**src/rtl/fsm_pattern_transmitter.sv**
```systemverilog
// Serial bit-pattern generator: accepts a parallel word over a Load/Ready handshake
// and shifts it out one bit per clock on Dout, qualified by Dvalid, with Done on the last bit.
module fsm_pattern_transmitter #(
   parameter int WIDTH      = 8,
   parameter int GAP        = 1,
   parameter bit LSB_FIRST  = 1'b0,
   parameter bit IDLE_LEVEL = 1'b0
) (
   input  logic             Clock,
   input  logic             Reset,
   input  logic             Load,
   input  logic [WIDTH-1:0] Data,
   output logic             Ready,
   output logic             Dout,
   output logic             Dvalid,
   output logic             Done
);

   localparam int BW = $clog2(WIDTH);
   localparam int GW = (GAP > 0) ? $clog2(GAP + 1) : 1;

   typedef enum logic [1:0] {
      S_IDLE  = 2'd0,
      S_SHIFT = 2'd1,
      S_GAP   = 2'd2
   } state_t;

   state_t           state, state_n;
   logic [WIDTH-1:0] shreg, shreg_n;
   logic [BW-1:0]    bitcnt, bitcnt_n;
   logic [GW-1:0]    gapcnt, gapcnt_n;
   logic             dout_n, dvalid_n, done_n;

   // With GAP=0 the last-bit cycle also accepts the next frame, giving a seamless stream.
   assign Ready = (state == S_IDLE) ||
                  ((GAP == 0) && (state == S_SHIFT) && (bitcnt == '0));

   always_comb begin
      // NOTE: every signal driven here gets a default first, so no path can infer a latch.
      state_n  = state;
      shreg_n  = shreg;
      bitcnt_n = bitcnt;
      gapcnt_n = gapcnt;

      case (state)
         S_IDLE: begin
            if (Load) begin
               state_n  = S_SHIFT;
               shreg_n  = Data;
               bitcnt_n = BW'(WIDTH - 1);
            end
         end
         S_SHIFT: begin
            if (bitcnt != '0) begin
               shreg_n  = LSB_FIRST ? {1'b0, shreg[WIDTH-1:1]} : {shreg[WIDTH-2:0], 1'b0};
               bitcnt_n = bitcnt - BW'(1);
            end else if (GAP > 0) begin
               state_n  = S_GAP;
               gapcnt_n = GW'(GAP - 1);
            end else if (Load) begin
               shreg_n  = Data;
               bitcnt_n = BW'(WIDTH - 1);
            end else begin
               state_n  = S_IDLE;
            end
         end
         S_GAP: begin
            if (gapcnt == '0) state_n = S_IDLE;
            else              gapcnt_n = gapcnt - GW'(1);
         end
         default: begin
            state_n  = S_IDLE;
            bitcnt_n = '0;
            gapcnt_n = '0;
         end
      endcase

      // Outputs are computed from next state so Dout/Dvalid/Done come straight off flops.
      dvalid_n = (state_n == S_SHIFT);
      dout_n   = dvalid_n ? (LSB_FIRST ? shreg_n[0] : shreg_n[WIDTH-1]) : IDLE_LEVEL;
      done_n   = dvalid_n && (bitcnt_n == '0);
   end

   // NOTE: sequential state uses non-blocking assignments so all flops update from pre-edge values.
   always_ff @(posedge Clock) begin
      if (!Reset) begin
         state  <= S_IDLE;
         // NOTE: the shift register is cleared too; it costs little and keeps Dout free of X after reset.
         shreg  <= '0;
         bitcnt <= '0;
         gapcnt <= '0;
         Dout   <= IDLE_LEVEL;
         Dvalid <= 1'b0;
         Done   <= 1'b0;
      end else begin
         state  <= state_n;
         shreg  <= shreg_n;
         bitcnt <= bitcnt_n;
         gapcnt <= gapcnt_n;
         Dout   <= dout_n;
         Dvalid <= dvalid_n;
         Done   <= done_n;
      end
   end

endmodule

```
**config.mk**
```make
export PLATFORM = ihp-sg13g2
export DESIGN_NAME = fsm_pattern_transmitter
export DESIGN_NICKNAME = d
export VERILOG_FILES = /design/src/rtl/fsm_pattern_transmitter.sv
export SDC_FILE = /design/constraint.sdc
export NUM_CORES = 1
export LEC_CHECK = 0
export ABC_CLOCK_PERIOD_IN_PS = 990
export BUFFER_PORTS_ARGS = -buffer_cell sg13g2_buf_2
export CORE_AREA = 18 18 81 84
export DETAILED_ROUTE_END_ITERATION = 10
export DIE_AREA = 0 0 99 102
export GPL_ROUTABILITY_DRIVEN = 0
export PLACE_DENSITY_LB_ADDON = 0.1
export SETUP_SLACK_MARGIN = 0.1
export SLEW_MARGIN = 25
export SYNTH_ARGS = -nofsm -noshare
export SYNTH_HDL_FRONTEND = slang
export SYNTH_SLANG_ARGS = --single-unit
```
**constraint.sdc**
```tcl
create_clock -name Clock -period 0.99 [get_ports Clock]
set_input_delay 0.099 -clock Clock [delete_from_list [all_inputs] [get_ports Clock]]
set_output_delay 0.099 -clock Clock [all_outputs]
set_load 0.01 [all_outputs]
```
== Word level (Yosys, flattened, before mapping) ==
Index checks and enable logic that the tools add are counted.
W data, S select, Z words.
Operators by class
  equality and inequality tests: 6
  bitwise gates (word level): 1
  reductions and logical operators: 8
  multiplexer cells: 13
  $add $sub $neg: 2
Operator list (count)
  $mux W8: 2
  $pmux W8 S2: 1
  $pmux W3 S3: 1
  $mux W2: 3
  $mux W3: 2
  $ne A2 B2 Y1 const B: 3
  $pmux W2 S3: 1
  $eq A2 B1 Y1 const B: 2
  $reduce_and A2 Y1: 2
  $logic_not A3 Y1: 1
  $pmux W1 S3: 1
  $reduce_and A3 Y1: 1
  $reduce_bool A3 Y1: 1
  $sub A3 B1 Y3 const B: 1
  $eq A2 B2 Y1 const B: 1
  $logic_not A2 Y1: 1
  $mux W1: 2
  $reduce_bool A2 Y1: 1
  $logic_and A1 B1 Y1: 1
  $not A1 Y1: 1
  $sub A1 B1 Y1 const B: 1
Storage, ports and cells
  output and inout port bits: 4
  logic and storage cells: 38
  input bits: 11
  bits in registers: 17

== Depth between registers and ports, before layout ==
Gate-level depths: netlist of run 1.
  depth in word-level cells: 5
  mapped depth: 5

== Worst setup path before layout of run 1 ==
No wires, ideal clock.
  path kind: register to register
  from: reg Dvalid (netlist name)
  to: reg shreg[1]
  data required time: 0.864 ns
  cell stages (with the launch flop): 5
  data arrival time: 0.745 ns
  path slack: 0.119 ns
  clock period less this slack: 0.871 ns
  path buffers: 0
  setup time: 0.126 ns
  path through: dfrbpq_1 -> inv_2 -> a221oi_1 -> nand2b_1 -> a21oi_1
RTL lines
  end signal: assignment: line 97  | shreg <= shreg_n;
  end: declaration: line 29  | logic [WIDTH-1:0] shreg, shreg_n;

==> results.md, run 1 <==
* MaxCap Viol Count at 0
* Library cells used by synthesis at 22
* Fin nets at ~120
* Tapcells at 0
* GR Overflow Total at 0
* Setup violators final at 0
* CP max FO at 6
* R2r endpoint: shreg[5]
* Simple-gate share of the synthesized area at 0.2193
* Cell mode on critical path: nor2b_2
* Drt first-iter violations at 39
* Startpoint types: register
* Unrepaired setup endpoints after global routing: yes
* Register bit total from synthesis at 14
* Crit end category: register
* Clock share of power at 0.144
* Hold Path End: Dvalid
* Ys Warns at 1
* Crit path DAT at between 0.9 and 1 ns
* Mux share of post-synthesis cell area at 0
* Area delta synth->final at 29.88%
* Initial Utilization at 0.3014
* Final worst slack at ~0.12 ns
* H-tree Lvls at 1
* Gr usage total at 0.03181
* Metal4 wire length at 24 um
* Max clock buf depth at 2
* CTS Hold Bufs at 0
* CTS tree: built
* Sw Share at 0.1880
* Post-synthesis xor/xnor area fraction at 0
* Stages on the worst setup path at 5
* Dpl ws at a little under 0.07 ns
* Core footprint at about 4000 um^2
* Clock Sinks at 14
* Vias at approximately 550
* Clock buffer count from CTS at 3
* Drt total wl at 2153 um
* Synth top area share at 0.5677
* Routed wl Metal3 at around 920 um
* Pwr dens at 770.9 nW/um^2
* Residual DRC count at 0
* Post-Synthesis Cells at 70
* Placed cell count at 101
* Post-Syn Area at 1208 um^2
* Max incr delay on CP at 0.23 ns
* Final Non-Filler Cells at approximately 110
* Pint at 982.3 uW
* Row cnt at 17
* Hold depth at 2
* Total power at ~1200 uW
* CP Cell Sequence: nor2b_2 > nor2b_2 > buf_2 > a22oi_1 > a21oi_1
* Slew @ Worst Pin at between 0.15 and 0.2 ns
* Synth top area cells: dfrbpq_1, a22oi_1, a21oi_1
* Max stage delay cell, worst path: dfrbpq_2
* Lkg Pwr at around 0.16 uW
* Worst Skew at 0.0009971 ns
* Largest net degree at the start of global routing at 9
* HPWL after DPL at 1676 um
* Seq pwr share at 0.698
* Synth area leader: dfrbpq_1
* R2R setup slack at 0.12 ns
* Period minus WS final at 0.8664 ns
* Clock-pin transition on the worst setup and hold timing paths at 0.08 ns
* Placed instance area at about 1500 um^2
* Diode count at 0
* CTS root buf: buf_2
* Peak supply drop at 0.003232 V
* Max frequency at approximately 1.2 GHz
* Compound-Gate Fraction of Synth Area at 0.1845
* Setup TNS at 0 ns
* Synthesized area per cell at 17.26 um^2
* Metal2 WL at roughly 1200 um
* Final hold vios at 0
* Count leader, synth: dfrbpq_1
* Switch Pwr at 227.4 uW
* Post-synth top cells: dfrbpq_1, a21oi_1, a22oi_1, nand2b_1, nor2_1
* Design area at 1569 um^2
* Initial antenna violation count at 0
* Reg-to-Reg Start: Dvalid
* Vias in the first global route at 580
* Die Area at 10100 um^2
* Crit path buf inv count at 1
* Routed len/inst at 19.75 um
* Combinational Power Share at 0.158
* Seq/Total Area, Yosys at 0.5677
* I/O Pins at 15
* FF-to-FF path depth at 5
* Status: complete, no violations
* Crit path kind: reg -> reg
* Main combinational cell family by area after synthesis: simple AND/OR/NAND/NOR gates
* Hold WC Path Type: in -> reg
* Max-fanout violation count at 0
* Top layer in use: Metal4
* Synth Flop Type: dfrbpq_1
* Die Width at slightly below 100 um
* Final Max Tran Viols at 0
* Required time of the worst setup path at 1.05 ns
* IO Port Bufs at 14
* Die Ht at 102 um
* Final period util at 0.8752
* Layout cell share with drive strength beyond 1 at 0.2844
* Max-slew headroom at 0.9240
* First-pass iteration count of the detailed router at 4
* Critical path's top delay family: simple AND/OR/NAND/NOR gates
* Global-route wire length before repair at 3434 um
* Min-Delay Startpoint: Reset
* Clock Latency Late Sink at roughly 0.17 ns
* DR vias/cell at 5.083
* DRT antenna net count at 0
==> worst max-delay path by stage <==
stage                    end       from  slack [ns]
floorplan           shreg[1]     Dvalid        0.12
global placement    shreg[1]  bitcnt[1]        0.08
detailed placement  shreg[2]     Dvalid        0.07
CTS                 shreg[1]  bitcnt[1]        0.11
global route        shreg[6]     Dvalid        0.06
finish              shreg[5]     Dvalid        0.12
==> per-stage QoR <==
step,util,hold slack (ns)
2_1_floorplan,-,0.1855
3_3_place_gp,0.3674,0.2857
3_5_place_dp,0.3674,0.2906
4_1_cts,0.3819,0.08957
5_1_grt,0.3914,0.08452
6_report,0.3914,0.09855
==> area by class of cell <==
cell class | count | area (um^2)
timing repair buffer | 24 | 219.5
fill | 267 | 2440
inverter | 3 | 18.14
multi-input combinational | 51 | 509.8
sequential | 14 | 693.1
tie | 14 | 101.6
clock buffer | 3 | 27.22
==> power groups by stage <==
stage               Combinational [uW]  Clock (uW)  Sequential [uW]
global placement                   172           0              855
detailed placement                 172           0              855
CTS                                181         185              840
global route                       212         204              847
floorplan                          112           0              850
finish                             191         175              844
==> cells by family (layout without fill, tap and decap cells) <==
family	Yosys count	in the layout
and+or+nand+nor	29	29
AOI/OAI and AO/OA	22	22
DFF	14	14
buffers and inverters	4	30
other	1	14
==> what timing repair did <==
action / 4_1_cts / 5_1_grt
endpoints found under the setup margin: 7 / 7
gates resized for setup: 5 / 5
pin swaps: 0 / 3
hold endpoints to repair: 0 / 0
setup buffers: 2 / 3
==> sequential cells by signal, indices dropped and copies added, names as in the netlist <==
register  count
state         1
Done          1
shreg         7
bitcnt        3
Dvalid        1
Dout          1
==> placed cells by master (no fill, tap or decap), drive strengths merged <==
master,netlist,final
a21o,1,1
a21oi,9,9
a221oi,1,1
a22oi,8,8
and2,3,3
and3,1,1
and4,1,1
buf,1,27
dfrbpq,14,14
inv,3,3
nand2,3,3
nand2b,7,7
nand3,1,1
nand3b,1,1
nor2,5,5
nor2b,5,5
nor3,1,1
o21ai,3,3
or2,1,1
tiehi,1,14
==> routing by layer <==
metal / track usage / vias up
Metal1: - / 323
Metal2: 0.08181 / 222
Metal3: 0.04868 / 9
Metal4: 0 / 0
Metal5: 0 / -
No activity file was read; power rests on OpenSTA's default activity.
==> run 2: changes to the inputs <==
- CELL_PAD_IN_SITES_DETAIL_PLACEMENT: unset -> 0
- CELL_PAD_IN_SITES_GLOBAL_PLACEMENT: unset -> 1
==> results.md, run 2 (synthesized netlist as in run 1, its figures left out) <==
* Crit path kind: reg -> reg
* Largest net degree at the start of global routing at 8
* Die Area at 10100 um^2
* Max frequency at 1.160 GHz
* Status: complete, no violations
* Unrepaired setup endpoints after global routing: yes
* Max-slew headroom at 0.9328
* Area delta synth->final at 30.78%
* Max reg flops at 7
* Most frequent cells in the layout: buf_2, tiehi, buf_1
* DR vias/cell at 5.274
* Cell mode on critical path: nor2b_2
* Clock buffer count from CTS at 3
* Total power at 1218 uW
* Vias in the first global route at 620
* Period minus WS final at 0.8620 ns
* Slew @ Worst Pin at 0.1685 ns
* FF-to-FF path depth at 4
* Clock Sinks at 14
* Max incr delay on CP at ~0.24 ns
* Biggest regs: shreg: 7 flops, bitcnt: 3 flops
* Final worst slack at 0.1280 ns
* Crit path to: shreg[5]
* Die Ht at 102 um
* Residual DRC count at 0
* Setup violators final at 0
* Setup TNS at 0 ns
* Reg-to-Reg Start: Dvalid
* Clock-pin transition on the worst setup and hold timing paths at 0.08 ns
* Max stage delay cell, worst path: dfrbpq_2
* Initial Utilization at 0.3014
* Setup crit start: Dvalid
* Final period util at 0.8707
* Max-fanout violation count at 0
* Most common cell after layout, fill and taps aside: buf_2
* Final hold vios at 0
* Gr usage total at 0.03546
* Fill count at 274
* Required time of the worst setup path at 1.05 ns
* CTS root buf: buf_2
* Final Max Tran Viols at 0
* R2R setup slack at roughly 0.13 ns
* IO Port Bufs at 14
* Layout cell share with drive strength beyond 1 at 0.2743
* HPWL after DPL at 1674 um
* Crit end category: register
* GR Overflow Total at 0
* CP max FO at 7
* First-pass iteration count of the detailed router at 4
* MaxCap Viol Count at 0
* Diode count at 0
* DRT antenna net count at 0
* Hold WC Path Type: in -> reg
* Startpoint types: register
* Drt total wl at 2385 um
* H-tree Lvls at 1
* R2r endpoint: shreg[5]
* Worst Skew at 0.005115 ns
* I/O Pins at 15
* Lkg Pwr at 0.1541 uW
* Global-route wire length before repair at 3866 um
* CTS Hold Bufs at 0
* Tapcells at 0
* Peak supply drop at between 0.003 and 0.004 V
* Max clock buf depth at 2
* Vias at 596
* Most flop-heavy register: shreg
* Dpl ws at between 0.04 and 0.05 ns
* Fin nets at 126
* Initial antenna violation count at 0
* Clock Latency Late Sink at around 0.18 ns
* WHS at 0.08720 ns
* CP Cell Sequence: nor2b_2 > nor2b_2 > a22oi_1 > a21oi_1
* Row cnt at 17
* Pwr dens at 770.8 nW/um^2
* Core footprint at 4010 um^2
* Crit path DAT at 0.92 ns
* Die Width at 99 um
* Routed len/inst at roughly 21 um
* Drt first-iter violations at approximately 80
* CTS tree: built
## run 2: changes by cell type in the layout (fill, tap and decap cells not counted)
| cell | change |
|---|---|
| buf_1 | +4 |
| a21oi_1 | +1 |
| a21oi_2 | -1 |
| buf_2 | +1 |
| buf_8 | -1 |
| dfrbpq_1 | -1 |
| dfrbpq_2 | +1 |
## run 2: through the flow
stage	cell area, um^2	util	cells
2_1_floorplan	1303	-	83
3_3_place_gp	1466	0.3656	102
3_5_place_dp	1466	0.3656	102
4_1_cts	1537	0.3833	109
5_1_grt	1580	0.3941	113
6_report	1580	0.3941	113
## run 2: timing repair
action	CTS	global route
setup endpoints to repair	9	11
setup buffers	4	4
pin swaps	1	7
resized for setup	4	6
## run 2: where the power goes
group	internal [uW]	switching, uW
Clock	61.4	117
Combinational	103	92.9
Sequential	818	26.6
## run 2: final cells by class
cell class / instances / area (um^2) / share of cell area
clock buffer: 3 / 27.22 / 0.01722
inverter: 3 / 18.14 / 0.01148
multi-input combinational: 51 / 504.4 / 0.3192
sequential: 14 / 694.9 / 0.4397
tie: 14 / 101.6 / 0.06429
timing repair buffer: 28 / 234.1 / 0.1481
## run 2: worst max-delay path: cells and delay by family, from the launching register on
family,cells,cell delay (ns)
AO/OA/AOI/OAI,2,0.18
flip-flops,1,0.24
AND/OR/NAND/NOR,2,0.32
## run 2: metal layers
metal / global-route usage / routed length, um / vias up
Metal5: 0 / 0 / -
Metal4: 0 / 50 / 0
Metal3: 0.05723 / 1066 / 12
Metal2: 0.08745 / 1268 / 254
Metal1: - / - / 330
## run 2: worst min path at each step
stage / start / to / slack [ns] / cells after the start
final: Data[0] / shreg[0] / 0.09 / 3
after detailed placement: Data[0] / shreg[0] / 0.29 / 3
after floorplan: Reset / Dvalid / 0.19 / 1
after global placement: Data[0] / shreg[0] / 0.28 / 3
after CTS: Data[0] / shreg[0] / 0.09 / 3
after global routing: Reset / Dvalid / 0.08 / 2
==> run 3: changes to the inputs <==
- ABC_CLOCK_PERIOD_IN_PS: 990 -> 800
- CORE_AREA: 18 18 81 84 -> 25 25 88 91
- CTS_CLUSTER_SIZE: unset -> 7
- DIE_AREA: 0 0 99 102 -> 0 0 113 116
- clock period: 0.99 -> 0.8 ns (I/O delays scaled with it)
==> results.md, run 3 (synthesized netlist as in run 1, its figures left out) <==
* Required time of the worst setup path at 0.85 ns
* Final worst slack at -0.06383 ns
* Drt first-iter violations at 24
* Die Ht at between 100 and 150 um
* Pwr dens at around 900 nW/um^2
* Multi-input logic area at 517.1 um^2
* Seq. cell area at 693.1 um^2
* I/O Pins at 15
* Seq pwr share at 0.664
* Max clock buf depth at 2
* Most flop-heavy register: shreg
* H-tree Lvls at 1
* CTS root buf: buf_2
* Max-fanout violation count at 0
* Setup violators final at 12
* Failing checks: negative setup slack
* Placed cell count at 115
* Clock Sinks at 14
* Placed instance area at 1582 um^2
* Dpl ws at -0.05567 ns
* Vias in the first global route at 677
* Lkg Pwr at 0.1509 uW
* Sw Share at 0.1937
* Slew @ Worst Pin at 0.1597 ns
* Crit path kind: reg -> reg
* Fill count at 262
* Unrepaired setup endpoints after global routing: yes
* Final Max Tran Viols at 0
* Routed wl Metal3 at between 1000 and 1500 um
* Routed len/inst at 20.51 um
* Peak supply drop at between 0.007 and 0.008 V
* Diode count at 0
* Worst Skew at between 0.004 and 0.005 ns
* Core footprint at 4010 um^2
* Setup TNS at -0.5048 ns
* Clock Latency Late Sink at roughly 0.18 ns
* Die Area at 13110 um^2
* Metal4 wire length at between 80 and 90 um
* Max reg flops at 7
* DRT antenna net count at 0
* Final hold vios at 0
* Status: finished with violations
* GR Overflow Total at 0
* Top layer in use: Metal4
* Crit end category: register
* Most frequent cells in the layout: buf_2, buf_1, tiehi
* CP max FO at 4
* Metal2 WL at 1426 um
* Clock share of power at 0.148
* Initial antenna violation count at 0
* Max frequency at 1.158 GHz
* Tapcells at 0
* Area delta synth->final at 40.69%
* Final period util at 1.080
* DR vias/cell at 5.112
* Max-slew headroom at 0.9363
* Most common cell after layout, fill and taps aside: buf_2
* Row cnt at 17
* Crit path DAT at 0.92 ns
* Biggest regs: shreg: 7 flops, bitcnt: 3 flops
* Vias at 639
* IO Port Bufs at 14
* Combinational Power Share at 0.189
* Switch Pwr at 303.3 uW
* Drt total wl at ~2600 um
* Fin nets at 137
* Die Width at approximately 110 um
* Initial Utilization at 0.3014
* MaxCap Viol Count at 0
* HPWL after DPL at 1883 um
* CTS Hold Bufs at 0
* Design area at between 1500 and 2000 um^2
* Layout cell share with drive strength beyond 1 at 0.2960
* Residual DRC count at 0
* First-pass iteration count of the detailed router at 4
* Largest net degree at the start of global routing at 9
* Global-route wire length before repair at 3938 um
* Clock buffer count from CTS at 3
* Gr usage total at 0.02818
* Hold WC Path Type: in -> reg
* Startpoint types: register
* Final core utilization at 0.4240
* Clock-pin transition on the worst setup and hold timing paths at roughly 0.080 ns
* Pint at 1263 uW
* Period minus WS final at 0.8638 ns
* CTS tree: built
* Final Non-Filler Cells at 125
==> run 3: cell count changes in the layout (fill, tap and decap cells not counted), sizes merged <==
cell / change
buf: +12
==> run 3: path summary, 6_finish.rpt <==
path	startpoint	slack [ns]	endpoint	cells past startpoint
worst min-delay path	Data[0]	0.07	shreg[0]	3
worst max-delay path	bitcnt[0]	-0.06	shreg[0]	6
worst min register to register	shreg[4]	0.32	shreg[4]	2
worst max register to register	bitcnt[0]	-0.06	shreg[0]	6
==> run 3: timing repair <==
| action | in CTS | in global routing |
|---|---|---|
| setup buffers | 2 | 4 |
| pin swaps | 9 | 20 |
| endpoints found under the setup margin | 14 | 16 |
| gates resized for setup | 4 | 9 |
==> run 3: power groups by stage <==
stage / Combinational [uW] / Clock [uW] / Sequential, uW
5_1_grt: 332 / 275 / 1040
4_1_cts: 271 / 244 / 1030
2_1_floorplan: 138 / 0 / 1050
3_5_place_dp: 264 / 0 / 1050
3_3_place_gp: 265 / 0 / 1050
6_report: 296 / 231 / 1040
==> run 3: cell type report <==
| type | instances | share of cell area |
|---|---|---|
| tie cells | 14 | 0.05977 |
| repair buffers | 39 | 0.1974 |
| multi-input cells | 51 | 0.3042 |
| clock buffers | 4 | 0.02028 |
| inverters | 3 | 0.01067 |
| flip-flops and latches | 14 | 0.4077 |
==> run 3: critical path: stages (launching register included) <==
cell and delay [ns]:
dfrbpq_2 0.22, buf_1 0.08, nor3_2 0.09, buf_2 0.10
nand2b_1 0.08, nand3b_1 0.09, a21oi_1 0.09
==> run 3: layer usage <==
metal,track usage,vias to the layer above
Metal3,0.04619,17
Metal4,0,0
Metal1,-,352
Metal2,0.06857,270
Metal5,0,-
==> run 3: metrics by stage <==
step	power [uW]	hold slack, ns
floorplan	1192	0.1665
global route	1646	0.05874
detailed placement	1316	0.2678
CTS	1548	0.07255
finish	1566	0.07044
global placement	1318	0.2604
